[config.mk]
export PLATFORM = asap7
export DESIGN_NAME = keypad_scanner_flat
export DESIGN_NICKNAME = d
export VERILOG_FILES = /design/src/rtl/keypad_pkg.sv /design/src/rtl/keypad_scanner_if.sv /design/src/rtl/keypad_tick.sv /design/src/rtl/keypad_scanner.sv /design/src/flat_wrapper.sv
export SDC_FILE = /design/constraint.sdc
export NUM_CORES = 1
export LEC_CHECK = 0
export ABC_AREA = 1
export BUFFER_PORTS_ARGS = -buffer_cell BUFx4_ASAP7_75t_R
export CAP_MARGIN = 20
export CORE_MARGIN = 1.5
export CORE_UTILIZATION = 55
export CORNER = TC
export CTS_BUF_LIST = BUFx4_ASAP7_75t_R
export CTS_CLUSTER_DIAMETER = 40
export CTS_CLUSTER_SIZE = 40
export DETAILED_ROUTE_END_ITERATION = 7
export GPL_TIMING_DRIVEN = 0
export PLACE_DENSITY = 0.79
export SYNTH_ARGS = -nofsm -noshare
export SYNTH_HDL_FRONTEND = slang
export SYNTH_SLANG_ARGS = --single-unit
[constraint.sdc]
# times in ps, capacitances in fF
create_clock -name clk_100mhz -period 465 [get_ports clk_100mhz]
set_clock_uncertainty 10 [all_clocks]
set_input_delay 93 -clock clk_100mhz [delete_from_list [all_inputs] [get_ports clk_100mhz]]
set_output_delay 93 -clock clk_100mhz [all_outputs]
set_load 5 [all_outputs]
[src/rtl/keypad_pkg.sv]
// Shared constants and state encoding for the matrix-keypad scanner.
package keypad_pkg;

  localparam int ROWS   = 4;
  localparam int COLS   = 4;
  localparam int ROW_W  = $clog2(ROWS);
  localparam int COL_W  = $clog2(COLS);
  localparam int CODE_W = ROW_W + COL_W;

  typedef enum logic [1:0] {
    SCAN,
    CONFIRM,
    HELD
  } scan_state_t;

endpackage

[src/rtl/keypad_scanner_if.sv]
// Key-code handshake between the scanner (master) and its consumer (slave).
interface keypad_scanner_if;
  import keypad_pkg::*;

  logic [CODE_W-1:0] key_code;
  logic              key_valid;
  logic              key_ack;
  logic              key_held;
  logic              overflow;

  modport master (
    output key_code,
    output key_valid,
    output key_held,
    output overflow,
    input  key_ack
  );

  modport slave (
    input  key_code,
    input  key_valid,
    input  key_held,
    input  overflow,
    output key_ack
  );

endinterface

[src/rtl/keypad_tick.sv]
// Dwell counter: free-running 0..DWELL-1 with a one-cycle strobe on terminal count.
module keypad_tick #(
  parameter int DWELL = 100_000
) (
  input  logic clk,
  input  logic rst_n,
  output logic tick
);

  localparam int CNT_W = (DWELL > 1) ? $clog2(DWELL) : 1;

  logic [CNT_W-1:0] count;

  assign tick = (count == CNT_W'(DWELL - 1));

  always_ff @(posedge clk or negedge rst_n) begin
    if (!rst_n) begin
      count <= '0;
    end else if (tick) begin
      count <= '0;
    end else begin
      count <= count + 1'b1;
    end
  end

endmodule

[src/rtl/keypad_scanner.sv]
// Matrix-keypad scanner: column strobe, debounce FSM and one-entry valid/ack code register.
// Optional auto-repeat while a key is held is enabled by defining KEYPAD_REPEAT_EN.
module keypad_scanner
  import keypad_pkg::*;
#(
  parameter int CLK_HZ             = 100_000_000,
  parameter int SCAN_HZ            = 1000,
  parameter int DEBOUNCE_SCANS     = 4,
  parameter int REPEAT_DELAY_SCANS = 500,
  parameter int REPEAT_RATE_SCANS  = 100
) (
  input  logic              clk_100mhz,
  input  logic              rst_n,
  input  logic [ROWS-1:0]   row_n,
  output logic [COLS-1:0]   col_n,
  keypad_scanner_if.master  key
);

  localparam int DWELL = CLK_HZ / SCAN_HZ;
  localparam int DB_W  = $clog2(DEBOUNCE_SCANS + 1);

  logic [ROWS-1:0]  row_meta;
  logic [ROWS-1:0]  row_sync;
  logic             tick;
  scan_state_t      state;
  scan_state_t      state_next;
  logic [COL_W-1:0] col;
  logic [COL_W-1:0] col_next;
  logic [ROW_W-1:0] lat_row;
  logic [ROW_W-1:0] lat_row_next;
  logic [DB_W-1:0]  db_cnt;
  logic [DB_W-1:0]  db_cnt_next;
  logic             any_low;
  logic [ROW_W-1:0] low_row;
  logic             fire;
  logic [CODE_W-1:0] new_code;

`ifdef KEYPAD_REPEAT_EN
  localparam int REP_MAX = (REPEAT_DELAY_SCANS > REPEAT_RATE_SCANS) ?
                           REPEAT_DELAY_SCANS : REPEAT_RATE_SCANS;
  localparam int REP_W   = $clog2(REP_MAX + 1);

  logic [REP_W-1:0] rep_cnt;
  logic [REP_W-1:0] rep_cnt_next;
  logic             rep_phase;
  logic             rep_phase_next;
  logic [REP_W-1:0] rep_last;

  assign rep_last = rep_phase ? REP_W'(REPEAT_RATE_SCANS - 1)
                              : REP_W'(REPEAT_DELAY_SCANS - 1);
`endif

  keypad_tick #(
    .DWELL (DWELL)
  ) u_tick (
    .clk   (clk_100mhz),
    .rst_n (rst_n),
    .tick  (tick)
  );

  always_ff @(posedge clk_100mhz or negedge rst_n) begin
    if (!rst_n) begin
      row_meta <= '1;
      row_sync <= '1;
    end else begin
      row_meta <= row_n;
      row_sync <= row_meta;
    end
  end

  // Lowest-indexed pressed row wins, so scan from the top down and let later hits override.
  always_comb begin
    any_low = 1'b0;
    low_row = '0;
    for (int r = ROWS - 1; r >= 0; r--) begin
      if (!row_sync[r]) begin
        any_low = 1'b1;
        low_row = ROW_W'(r);
      end
    end
  end

  assign col_n        = ~(COLS'(1) << col);
  assign new_code     = {lat_row, col};
  assign key.key_held = (state == HELD);

  always_ff @(posedge clk_100mhz or negedge rst_n) begin
    if (!rst_n) begin
      state     <= SCAN;
      col       <= '0;
      lat_row   <= '0;
      db_cnt    <= '0;
`ifdef KEYPAD_REPEAT_EN
      rep_cnt   <= '0;
      rep_phase <= 1'b0;
`endif
    end else begin
      state     <= state_next;
      col       <= col_next;
      lat_row   <= lat_row_next;
      db_cnt    <= db_cnt_next;
`ifdef KEYPAD_REPEAT_EN
      rep_cnt   <= rep_cnt_next;
      rep_phase <= rep_phase_next;
`endif
    end
  end

  // The column stays frozen on the detected key through CONFIRM and HELD; db_cnt is reused as the release count in HELD.
  always_comb begin
    state_next   = state;
    col_next     = col;
    lat_row_next = lat_row;
    db_cnt_next  = db_cnt;
    fire         = 1'b0;
`ifdef KEYPAD_REPEAT_EN
    rep_cnt_next   = rep_cnt;
    rep_phase_next = rep_phase;
`endif
    if (tick) begin
      case (state)
        SCAN: begin
          if (any_low) begin
            lat_row_next = low_row;
            db_cnt_next  = DB_W'(1);
            state_next   = CONFIRM;
          end else begin
            col_next = col + 1'b1;
          end
        end
        CONFIRM: begin
          if (any_low && (low_row == lat_row)) begin
            if (db_cnt == DB_W'(DEBOUNCE_SCANS - 1)) begin
              fire        = 1'b1;
              db_cnt_next = '0;
              state_next  = HELD;
`ifdef KEYPAD_REPEAT_EN
              rep_cnt_next   = '0;
              rep_phase_next = 1'b0;
`endif
            end else begin
              db_cnt_next = db_cnt + 1'b1;
            end
          end else begin
            db_cnt_next = '0;
            col_next    = col + 1'b1;
            state_next  = SCAN;
          end
        end
        HELD: begin
          if (row_sync[lat_row]) begin
            if (db_cnt == DB_W'(DEBOUNCE_SCANS - 1)) begin
              db_cnt_next = '0;
              col_next    = col + 1'b1;
              state_next  = SCAN;
            end else begin
              db_cnt_next = db_cnt + 1'b1;
            end
          end else begin
            db_cnt_next = '0;
`ifdef KEYPAD_REPEAT_EN
            if (rep_cnt == rep_last) begin
              fire           = 1'b1;
              rep_cnt_next   = '0;
              rep_phase_next = 1'b1;
            end else begin
              rep_cnt_next = rep_cnt + 1'b1;
            end
`endif
          end
        end
        default: begin
          state_next = SCAN;
        end
      endcase
    end
  end

  // A same-cycle ack frees the register for an incoming event; the later load overrides the ack clear of key_valid.
  always_ff @(posedge clk_100mhz or negedge rst_n) begin
    if (!rst_n) begin
      key.key_code  <= '0;
      key.key_valid <= 1'b0;
      key.overflow  <= 1'b0;
    end else begin
      if (key.key_ack && key.key_valid) begin
        key.key_valid <= 1'b0;
        key.overflow  <= 1'b0;
      end
      if (fire) begin
        if (!key.key_valid || key.key_ack) begin
          key.key_code  <= new_code;
          key.key_valid <= 1'b1;
        end else begin
          key.overflow <= 1'b1;
        end
      end
    end
  end

endmodule

[src/flat_wrapper.sv]
// flat-port wrapper written by rule: the top's interface ports become plain ports
module keypad_scanner_flat import keypad_pkg::*;
#(
  parameter int CLK_HZ             = 100_000_000,
  parameter int SCAN_HZ            = 1000,
  parameter int DEBOUNCE_SCANS     = 4,
  parameter int REPEAT_DELAY_SCANS = 500,
  parameter int REPEAT_RATE_SCANS  = 100
)
  (clk_100mhz, rst_n, row_n, col_n, key_key_code, key_key_valid, key_key_held, key_overflow, key_key_ack);
  keypad_scanner_if key_i ();
  input  logic clk_100mhz;
  input  logic rst_n;
  input  logic [ROWS-1:0] row_n;
  output logic [COLS-1:0] col_n;
  output wire logic [$bits(key_i.key_code)-1:0] key_key_code;
  output wire logic [$bits(key_i.key_valid)-1:0] key_key_valid;
  output wire logic [$bits(key_i.key_held)-1:0] key_key_held;
  output wire logic [$bits(key_i.overflow)-1:0] key_overflow;
  input wire logic [$bits(key_i.key_ack)-1:0] key_key_ack;
  assign key_key_code = key_i.key_code;
  assign key_key_valid = key_i.key_valid;
  assign key_key_held = key_i.key_held;
  assign key_overflow = key_i.overflow;
  assign key_i.key_ack = key_key_ack;
  keypad_scanner #(.CLK_HZ(CLK_HZ), .SCAN_HZ(SCAN_HZ), .DEBOUNCE_SCANS(DEBOUNCE_SCANS), .REPEAT_DELAY_SCANS(REPEAT_DELAY_SCANS), .REPEAT_RATE_SCANS(REPEAT_RATE_SCANS)) u_core (.clk_100mhz(clk_100mhz), .rst_n(rst_n), .row_n(row_n), .col_n(col_n), .key(key_i));
endmodule
==> flow_metrics.env, run 1 <==
export IMPL_status="finished clean"
export IMPL_async_reset_ff_share_pct=100
export IMPL_yosys_area_share_simple_pct=33.9
export IMPL_fin_setup_tns_ps=0
export IMPL_ys_flop_type="DFFASRHQNx1"
export IMPL_crit_type="flip-flop to primary output"
export IMPL_yosysSeqAreaShare_pct=42.5
export IMPL_crit_fanout=4
export IMPL_synth_xor_area_share_pct=4.94
export IMPL_synth_area_leader_cell="DFFASRHQNx1"
export IMPL_fmax_mhz=3080
export IMPL_grt_first_pass_wirelength_um=861
export IMPL_gp_congestion=0.534
export IMPL_cts_buffers=5
export IMPL_max_slew_margin_pct=61.4
export IMPL_vias_per_cell=5.76
export IMPL_tightest_slew_ps=124
export IMPL_synth_top_area_share_pct=42.5
export IMPL_synth_area_um2=35.7
export IMPL_clock_path_buffers=2
export IMPL_clk_latency_ps=57
export IMPL_hold_viol=0
export IMPL_m3_length_um=254
export IMPL_power_per_cell_area_nw_per_um2=3160
export IMPL_peakVddDrop_mv=1.10
export IMPL_wire_per_inst_um=1.34
export IMPL_slew_viol_final=0
export IMPL_p_leak_nw=32.1
export IMPL_cts_resized=0
export IMPL_io_buffers=17
export IMPL_n_antenna_cell=0
export IMPL_post_dp_hpwl_um=399
export IMPL_die_y_um=11.1
export IMPL_fillCellCount=347
export IMPL_track_usage_pct=5.29
export IMPL_yosysWarnings=1
export IMPL_arrival_ps=222
export IMPL_nets=316
export IMPL_cts_root_buffer="BUFx4"
export IMPL_avgSynthCellArea_um2=0.145
export IMPL_holdPathEnd="u_core.row_meta[0]"
export IMPL_min_from="row_n[0]"
export IMPL_routed_wl_um=492
export IMPL_core_um2=62.6
export IMPL_grt_ovfl_total=0
export IMPL_drv_cap=0
export IMPL_cp_end_kind="primary output"
export IMPL_drc_errors=0
export IMPL_area_growth_pct=16.4
export IMPL_synth_top_cells_by_count="DFFASRHQNx1, INVx1, NOR2x1"
export IMPL_antenna_left=0
export IMPL_vias=2118
export IMPL_synth_most_common_cell="DFFASRHQNx1"
export IMPL_yosys_register_bits=40
export IMPL_r2r_slack_ps=169
export IMPL_drive_gt1_share_pct=26.5
export IMPL_reg2regPathDepth=8
export IMPL_synthTopCellsByArea="DFFASRHQNx1, OAI21x1, NOR2x1, NAND2x1, NAND2x2"
export IMPL_finalSetupViolations=0
export IMPL_postSynthCellCount=246
export IMPL_start_util_pct=57.0
export IMPL_cts_setup_buffers=0
export IMPL_hold_depth=1
export IMPL_row_count=29
export IMPL_period_share_pct=69.9
export IMPL_critPathRequiredTime_ps=362
export IMPL_clkSlewWorstSetupHoldPaths_ps=25
export IMPL_place_ws_ps=174
export IMPL_fp_dieW_um=11.1
export IMPL_synth_fa_ha_area_share_pct=0
export IMPL_drtIter0Drc=45
export IMPL_synth_comb_area_leader="simple AND/OR/NAND/NOR gates"
export IMPL_finalCriticalPeriod_ps=325
export IMPL_clock_sinks=40
export IMPL_cts_hold_buf=0
export IMPL_rsz0062_at_grt="false"
export IMPL_dr_pass1_iters=2
export IMPL_htreeDepth=2
export IMPL_synth_compound_gate_area_share_pct=11.4
export IMPL_r2r_end="u_core.col[0]"
export IMPL_grt_max_degree=41
export IMPL_dr_wl_m4_um=26
export IMPL_cts_tree="done"
export IMPL_io_pins=18
export IMPL_min_path_type="input pin to flip-flop"
export IMPL_timing_rr_start="u_core.row_sync[0]"
export IMPL_synth_cell_types=28
export IMPL_layout_setup_ws_ps=140
export IMPL_wl_m2_um=197
export IMPL_critPathLaunchType="flip-flop"
export IMPL_fp_dieArea_um2=122
export IMPL_first_global_vias=2016
[through the flow]
step | cell area, µm² | instances | power, W | hold slack [ps] | util [%]
after floorplan | 37.4 | 285 | 0.0000724 | 36.6 | -
after global placement | 40.8 | 360 | 0.0000764 | 36.7 | 65.2
after detailed placement | 40.8 | 360 | 0.0000765 | 37.2 | 65.2
after CTS | 41.6 | 368 | 0.000133 | 30.2 | 66.4
after global routing | 41.6 | 368 | 0.000136 | 28.0 | 66.4
final | 41.6 | 368 | 0.000131 | 30.9 | 66.4
[cell usage in the layout (no fill, tap or decap)]
cell type	n
NOR2x2	7
BUFx6f	2
OAI21x1	20
NAND3x1	10
AND2x4	2
OA21x2	1
XOR2x2	10
BUFx4	22
INVx4	1
AOI21x1	7
NAND3x2	1
OAI22x1	1
INVx1	38
AO221x1	1
OR3x1	1
NAND2x1	23
INVx3	1
BUFx3	1
NOR2x1	24
DFFASRHQNx1	40
XNOR2x2	1
AO21x1	6
OR2x2	4
AND2x2	5
TIEHIx1	40
INVx2	10
OR4x1	1
NOR3x1	4
AND3x4	1
AND3x1	12
NAND2x2	13
[routing by layer]
metal	global-route usage, %	up-vias	part of all wire (%)
M7	0	-	0
M6	0	0	0
M5	1.55	0	2.6
M4	1.70	15	5.3
M3	11.1	71	52
M2	11.3	1190	40
M1	-	842	-
[worst max-delay path: stages, from the launching register on]
cell,delay [ps]
DFFASRHQNx1,73
INVx1,37
NAND2x1,20
BUFx4,35
[cells by family (layout without fill, tap and decap cells)]
kind of cell / Yosys count / in the layout
buf+inv: 50 / 75
other cells: 1 / 40
xor+xnor: 11 / 11
flops: 40 / 40
compound gates: 36 / 36
simple gates: 108 / 108
[flip-flops by register name, indices dropped and copies added, names as in the netlist]
register / flops
u_core.col: 2
u_core.db_cnt: 3
u_core.key.key_code: 4
u_core.key.key_valid: 1
u_core.key.overflow: 1
u_core.lat_row: 2
u_core.row_meta: 4
u_core.row_sync: 4
u_core.state: 2
u_core.u_tick.count: 17
[worst max-delay path by stage]
stage | cells after the start | endpoint | from
floorplan | 8 | u_core.col[0] | u_core.row_sync[0]
global placement | 8 | u_core.col[0] | u_core.row_sync[0]
detailed placement | 8 | u_core.col[0] | u_core.row_sync[0]
CTS | 3 | col_n[2] | u_core.col[1]
global route | 3 | col_n[1] | u_core.col[0]
finish | 3 | col_n[1] | u_core.col[0]
[area by class of cell]
type / count / area (µm²) / share of cell area (%)
buffer: 3 / 0.379 / 0.912
clock buffer: 5 / 0.510 / 1.23
clock inverter: 3 / 0.219 / 0.526
inverter: 47 / 2.19 / 5.26
multi-input combinational: 155 / 17.9 / 43.1
sequential: 40 / 15.2 / 36.5
tap: 58 / 1.69 / 4.07
tie: 40 / 1.75 / 4.21
timing repair buffer: 17 / 1.74 / 4.18
[where the power goes]
part | total, W | internal [W] | switching, W
sequential | 0.0000649 | 0.0000637 | 0.00000116
clock | 0.0000567 | 0.0000220 | 0.0000347
combinational | 0.00000964 | 0.00000269 | 0.00000692
total | 0.000131 | 0.0000884 | 0.0000428
No activity file was read; power rests on OpenSTA's default activity.
==> run 2: changes to the inputs <==
- ABC_AREA: 1 -> 0
- PLACE_DENSITY: 0.79 -> 0.83
- clock period: 465 -> 280 ps (I/O delays scaled with it)
==> flow_metrics.env, run 2 <==
export IMPL_status="finished with violations"
export IMPL_failed_checks="negative setup slack"
export IMPL_grt_ovfl_total=0
export IMPL_ys_flop_type="DFFASRHQNx1"
export IMPL_drv_cap=0
export IMPL_wire_per_inst_um=1.52
export IMPL_vias=2029
export IMPL_fillCellCount=242
export IMPL_crit_chain="AND2x2 > AO21x1 > OR4x1 > AO32x1 > OR5x1 > XNOR2x2"
export IMPL_max_stage_delay_ps=82
export IMPL_power_share_switching_pct=32.3
export IMPL_p_leak_nw=33.3
export IMPL_routed_wl_um=506
export IMPL_combPwrFrac_pct=8.3
export IMPL_finalCriticalPeriod_ps=318
export IMPL_power_per_cell_area_nw_per_um2=5870
export IMPL_synth_area_um2=28.1
export IMPL_p_int_w=0.000150
export IMPL_fin_setup_tns_ps=-373
export IMPL_seq_power_share_pct=48.7
export IMPL_synth_most_common_cell="DFFASRHQNx1"
export IMPL_clock_sinks=40
export IMPL_critPathLaunchType="flip-flop"
export IMPL_peakVddDrop_mv=2.94
export IMPL_drive_gt1_share_pct=37.9
export IMPL_fin_cells=332
export IMPL_synth_cell_types=25
export IMPL_layout_setup_ws_ps=-37.6
export IMPL_yosysSeqAreaShare_pct=53.9
export IMPL_dp_cells=290
export IMPL_pwr_share_clk_pct=43.0
export IMPL_largest_reg_flops=17
export IMPL_cts_root_buffer="BUFx4"
export IMPL_dr_wl_m4_um=50
export IMPL_finalSetupViolations=17
export IMPL_nets=286
export IMPL_top_register="u_core.u_tick.count"
export IMPL_max_slew_margin_pct=66.5
export IMPL_cp_end_kind="flip-flop"
export IMPL_cts_buffers=5
export IMPL_cp_num_buf_inv=0
export IMPL_fp_dieW_um=10.2
export IMPL_io_pins=18
export IMPL_yosysWarnings=1
export IMPL_async_reset_ff_share_pct=100
export IMPL_slew_viol_final=0
export IMPL_cts_tree="done"
export IMPL_area_growth_pct=33.8
export IMPL_crit_type="flip-flop to flip-flop"
export IMPL_final_core_util_pct=75.3
export IMPL_gp_congestion=0.540
export IMPL_synthTopCellsByArea="DFFASRHQNx1, NAND2x1, INVx1, XOR2x2, OA21x2"
export IMPL_dr_pass1_iters=3
export IMPL_m3_length_um=269
export IMPL_cpLargestDelayFamily="simple AND/OR/NAND/NOR gates"
export IMPL_rsz0062_at_grt="true"
export IMPL_grt_max_degree=41
export IMPL_die_y_um=10.2
export IMPL_critPathRequiredTime_ps=311
export IMPL_vias_per_cell=6.11
export IMPL_first_global_vias=1874
export IMPL_hold_viol=0
export IMPL_start_util_pct=56.2
export IMPL_htreeDepth=2
export IMPL_fp_dieArea_um2=103
export IMPL_clk_latency_ps=57
export IMPL_row_count=26
export IMPL_n_antenna_cell=0
export IMPL_avgSynthCellArea_um2=0.155
export IMPL_core_um2=50.0
export IMPL_synth_area_leader_cell="DFFASRHQNx1"
export IMPL_tightest_slew_ps=107
export IMPL_p_switching_w=0.0000713
export IMPL_grt_first_pass_wirelength_um=825
export IMPL_track_usage_pct=6.25
export IMPL_wl_m2_um=174
export IMPL_clock_path_buffers=2
export IMPL_clkSlewWorstSetupHoldPaths_ps=25
export IMPL_synth_top_area_share_pct=53.9
export IMPL_min_path_type="input pin to async pin"
export IMPL_path_depth=6
export IMPL_crit_fanout=6
export IMPL_period_share_pct=113
export IMPL_synth_top_cells_by_count="DFFASRHQNx1, INVx1, NAND2x1"
export IMPL_antenna_left=0
export IMPL_io_buffers=17
export IMPL_arrival_ps=348
export IMPL_post_dp_hpwl_um=329
export IMPL_crit_path_top_delay_cell="DFFASRHQNx1"
export IMPL_mostFrequentLayoutCells="DFFASRHQNx1, TIEHIx1, BUFx3"
export IMPL_postSynthCellCount=182
export IMPL_drtIter0Drc=34
export IMPL_reg2regPathDepth=6
export IMPL_yosys_register_bits=40
export IMPL_drc_errors=0
export IMPL_fmax_mhz=3150
[run 2: cell families (layout without fill, tap and decap cells)]
family          count (synthesis)  in the layout  share of synthesized area [%]
simple gates                   68             68                           22.2
xor+xnor                       11             11                           6.27
buf+inv                        28             87                           4.56
other cells                     1             40                          0.155
compound gates                 34             34                           13.0
flops                          40             40                           53.9
[run 2: layout make-up]
type | count | area, µm² | share of cell area (%)
Tie cell | 40 | 1.75 | 4.65
Inverter | 26 | 1.18 | 3.14
Sequential cell | 40 | 15.2 | 40.3
Clock inverter | 3 | 0.233 | 0.619
Multi-Input combinational cell | 113 | 12.1 | 32.2
Buffer | 2 | 0.408 | 1.08
Clock buffer | 5 | 0.510 | 1.36
Timing Repair Buffer | 51 | 4.77 | 12.7
Tap cell | 52 | 1.52 | 4.03
[run 2: routing by layer]
metal	global-route usage [%]	vias to the layer above	part of all wire, %
M3	13.3	119	53
M5	2.41	0	2.2
M2	13.3	1133	34
M1	-	764	-
M4	1.36	13	9.9
M7	0	-	0
M6	0	0	0
[run 2: path summary, 6_finish.rpt]
| kind | from | slack [ps] | to |
|---|---|---|---|
| max reg2reg | u_core.lat_row[0] | -38 | u_core.col[1] |
| max in group asynchronous | rst_n | 196 | u_core.row_meta[3] |
| min reg2reg | u_core.row_meta[1] | 36 | u_core.row_sync[1] |
| max | u_core.lat_row[0] | -38 | u_core.col[1] |
| min in group clk_100mhz | key_key_ack | 3 | u_core.key.overflow |
| min | rst_n | 0.8 | u_core.u_tick.count[3] |
[run 2: power by group through the flow]
stage / logic [W] / registers, W / clock network (W)
6_report: 0.0000184 / 0.000108 / 0.0000949
5_1_grt: 0.0000197 / 0.000108 / 0.0000998
4_1_cts: 0.0000177 / 0.000108 / 0.0000952
3_5_place_dp: 0.0000158 / 0.000111 / 0
3_3_place_gp: 0.0000156 / 0.000111 / 0
2_1_floorplan: 0.00000901 / 0.000111 / 0
[run 2: stage by stage]
stage	setup slack [ps]	area, µm²	total power (W)	hold slack (ps)
2_1_floorplan	-55.3	30.2	0.000120	19.3
3_3_place_gp	-72.2	33.4	0.000127	36.7
3_5_place_dp	-71.6	33.4	0.000127	37.2
4_1_cts	-41.0	36.5	0.000221	2.70
5_1_grt	-41.8	37.7	0.000227	1.77
6_report	-37.6	37.7	0.000221	0.820
[run 2: worst reg2reg max path, delay by kind of cell, from the launching register on]
kind	cells	stage delay [ps]
compound gates	2	64
simple gates	3	115
flops	1	82
xor+xnor	1	31
[run 2: repair_timing]
item | CTS | global route
endpoints found under the hold margin | 4 | 0
pin swaps | 12 | 20
setup endpoints to repair | 21 | 25
cloned | 1 | 0
hold buffers | 4 | 0
setup buffers | 19 | 13
gates resized for setup | 6 | 7
==> run 3: changes to the inputs <==
- SETUP_SLACK_MARGIN: unset -> 2.0
- TNS_END_PERCENT: unset -> 20
==> flow_metrics.env, run 3 (synthesis results as in run 2) <==
export IMPL_cts_tree="done"
export IMPL_core_um2=50.0
export IMPL_finalSetupViolations=20
export IMPL_period_share_pct=113
export IMPL_row_count=26
export IMPL_drive_gt1_share_pct=36.0
export IMPL_first_global_vias=1789
export IMPL_rsz0062_at_grt="true"
export IMPL_cp_num_buf_inv=0
export IMPL_crit_path_top_delay_cell="DFFASRHQNx1"
export IMPL_min_path_type="input pin to async pin"
export IMPL_clock_sinks=40
export IMPL_n_antenna_cell=0
export IMPL_htreeDepth=2
export IMPL_wl_m2_um=175
export IMPL_io_pins=18
export IMPL_crit_fanout=5
export IMPL_dr_wl_m4_um=42
export IMPL_max_slew_margin_pct=66.2
export IMPL_grt_first_pass_wirelength_um=794
export IMPL_holdWs_ps=-1.05
export IMPL_top_register="u_core.u_tick.count"
export IMPL_critPathRequiredTime_ps=311
export IMPL_routed_wl_um=486
export IMPL_clock_path_buffers=2
export IMPL_post_dp_hpwl_um=327
export IMPL_area_growth_pct=30.7
export IMPL_gp_congestion=0.547
export IMPL_cts_buffers=5
export IMPL_slew_viol_final=0
export IMPL_critPathLaunchType="flip-flop"
export IMPL_nets=281
export IMPL_status="finished with violations"
export IMPL_layout_setup_ws_ps=-35.4
export IMPL_fin_cells=327
export IMPL_start_util_pct=56.2
export IMPL_crit_type="flip-flop to flip-flop"
export IMPL_mostFrequentLayoutCells="DFFASRHQNx1, TIEHIx1, BUFx3"
export IMPL_drc_errors=0
export IMPL_fmax_mhz=3170
export IMPL_dp_cells=290
export IMPL_grt_ovfl_total=0
export IMPL_fp_dieW_um=10.2
export IMPL_cpLargestDelayFamily="simple AND/OR/NAND/NOR gates"
export IMPL_track_usage_pct=5.98
export IMPL_hold_viol=2
export IMPL_grt_max_degree=41
export IMPL_drtIter0Drc=36
export IMPL_peakVddDrop_mv=2.09
export IMPL_failed_checks="negative hold slack, negative setup slack"
export IMPL_vias_per_cell=6.03
export IMPL_fp_dieArea_um2=103
export IMPL_antenna_left=0
export IMPL_arrival_ps=346
export IMPL_dr_pass1_iters=2
export IMPL_cp_end_kind="flip-flop"
export IMPL_power_per_cell_area_nw_per_um2=6010
export IMPL_clkSlewWorstSetupHoldPaths_ps=25
export IMPL_drv_cap=0
export IMPL_wire_per_inst_um=1.49
export IMPL_die_y_um=10.2
export IMPL_tightest_slew_ps=108
export IMPL_max_stage_delay_ps=78
export IMPL_cts_root_buffer="BUFx4"
export IMPL_fin_setup_tns_ps=-336
export IMPL_vias=1973
export IMPL_io_buffers=17
export IMPL_finalCriticalPeriod_ps=315
export IMPL_crit_chain="AND2x2 > AO21x1 > OR4x1 > AO32x1 > OR5x1 > XNOR2x2"
export IMPL_clk_latency_ps=57
export IMPL_m3_length_um=254
export IMPL_p_leak_nw=31.3
export IMPL_largest_reg_flops=17
## run 3: repair_timing
item,4_1_cts,5_1_grt
resized for setup,4,5
pin swaps,14,15
gates cloned,0,1
hold buffers,4,0
setup buffers,14,10
endpoints found under the hold margin,4,0
setup endpoints to repair,21,25
## run 3: routing by layer
metal / GRT usage [%] / vias to the layer above / share of wire, %
M3: 12.7 / 116 / 52
M6: 0 / 0 / 0
M7: 0 / - / 0
M4: 1.56 / 16 / 8.6
M1: - / 754 / -
M5: 1.95 / 0 / 2.7
M2: 12.8 / 1087 / 36
## run 3: worst reg2reg max path: cells and delay by family, from the launching register on
family / cells / stage delay [ps]
AOI/OAI and AO/OA: 2 / 63
xor gates and xnor gates: 1 / 31
DFF: 1 / 78
and+or+nand+nor: 3 / 119
## run 3: path summary, 6_finish.rpt
kind | depth (start not counted) | slack, ps | from | endpoint
setup / recovery | 6 | -35 | u_core.lat_row[0] | u_core.col[1]
hold / removal | 1 | -1 | rst_n | u_core.u_tick.count[3]
setup reg to reg | 6 | -35 | u_core.lat_row[0] | u_core.col[1]
hold reg to reg | 1 | 35 | u_core.row_meta[2] | u_core.row_sync[2]
max in group asynchronous | 1 | 197 | rst_n | u_core.row_meta[3]
min in group clk_100mhz | 2 | 3 | key_key_ack | u_core.key.overflow
## run 3: where the power goes
part | internal, W | switching (W)
Clock | 0.0000367 | 0.0000583
Sequential | 0.000106 | 0.00000171
Combinational | 0.00000681 | 0.0000117
Total | 0.000149 | 0.0000717
## run 3: final cells by class
cell class | count | area [µm²]
tie | 40 | 1.75
clock buffer | 5 | 0.510
fill | 251 | 13.3
inverter | 26 | 1.18
buffer | 2 | 0.233
multi-input combinational | 113 | 11.9
timing repair buffer | 46 | 4.29
tap | 52 | 1.52
clock inverter | 3 | 0.233
sequential | 40 | 15.2
## run 3: through the flow
step,power [W],util [%],hold slack (ps),worst slack [ps],cell area [µm²]
floorplan,0.000120,-,19.3,-55.6,30.0
global placement,0.000127,66.4,36.7,-70.0,33.2
detailed placement,0.000127,66.4,37.2,-72.6,33.2
CTS,0.000221,71.4,2.89,-39.7,35.7
global route,0.000228,73.5,-0.377,-41.5,36.8
finish,0.000221,73.5,-1.05,-35.4,36.8
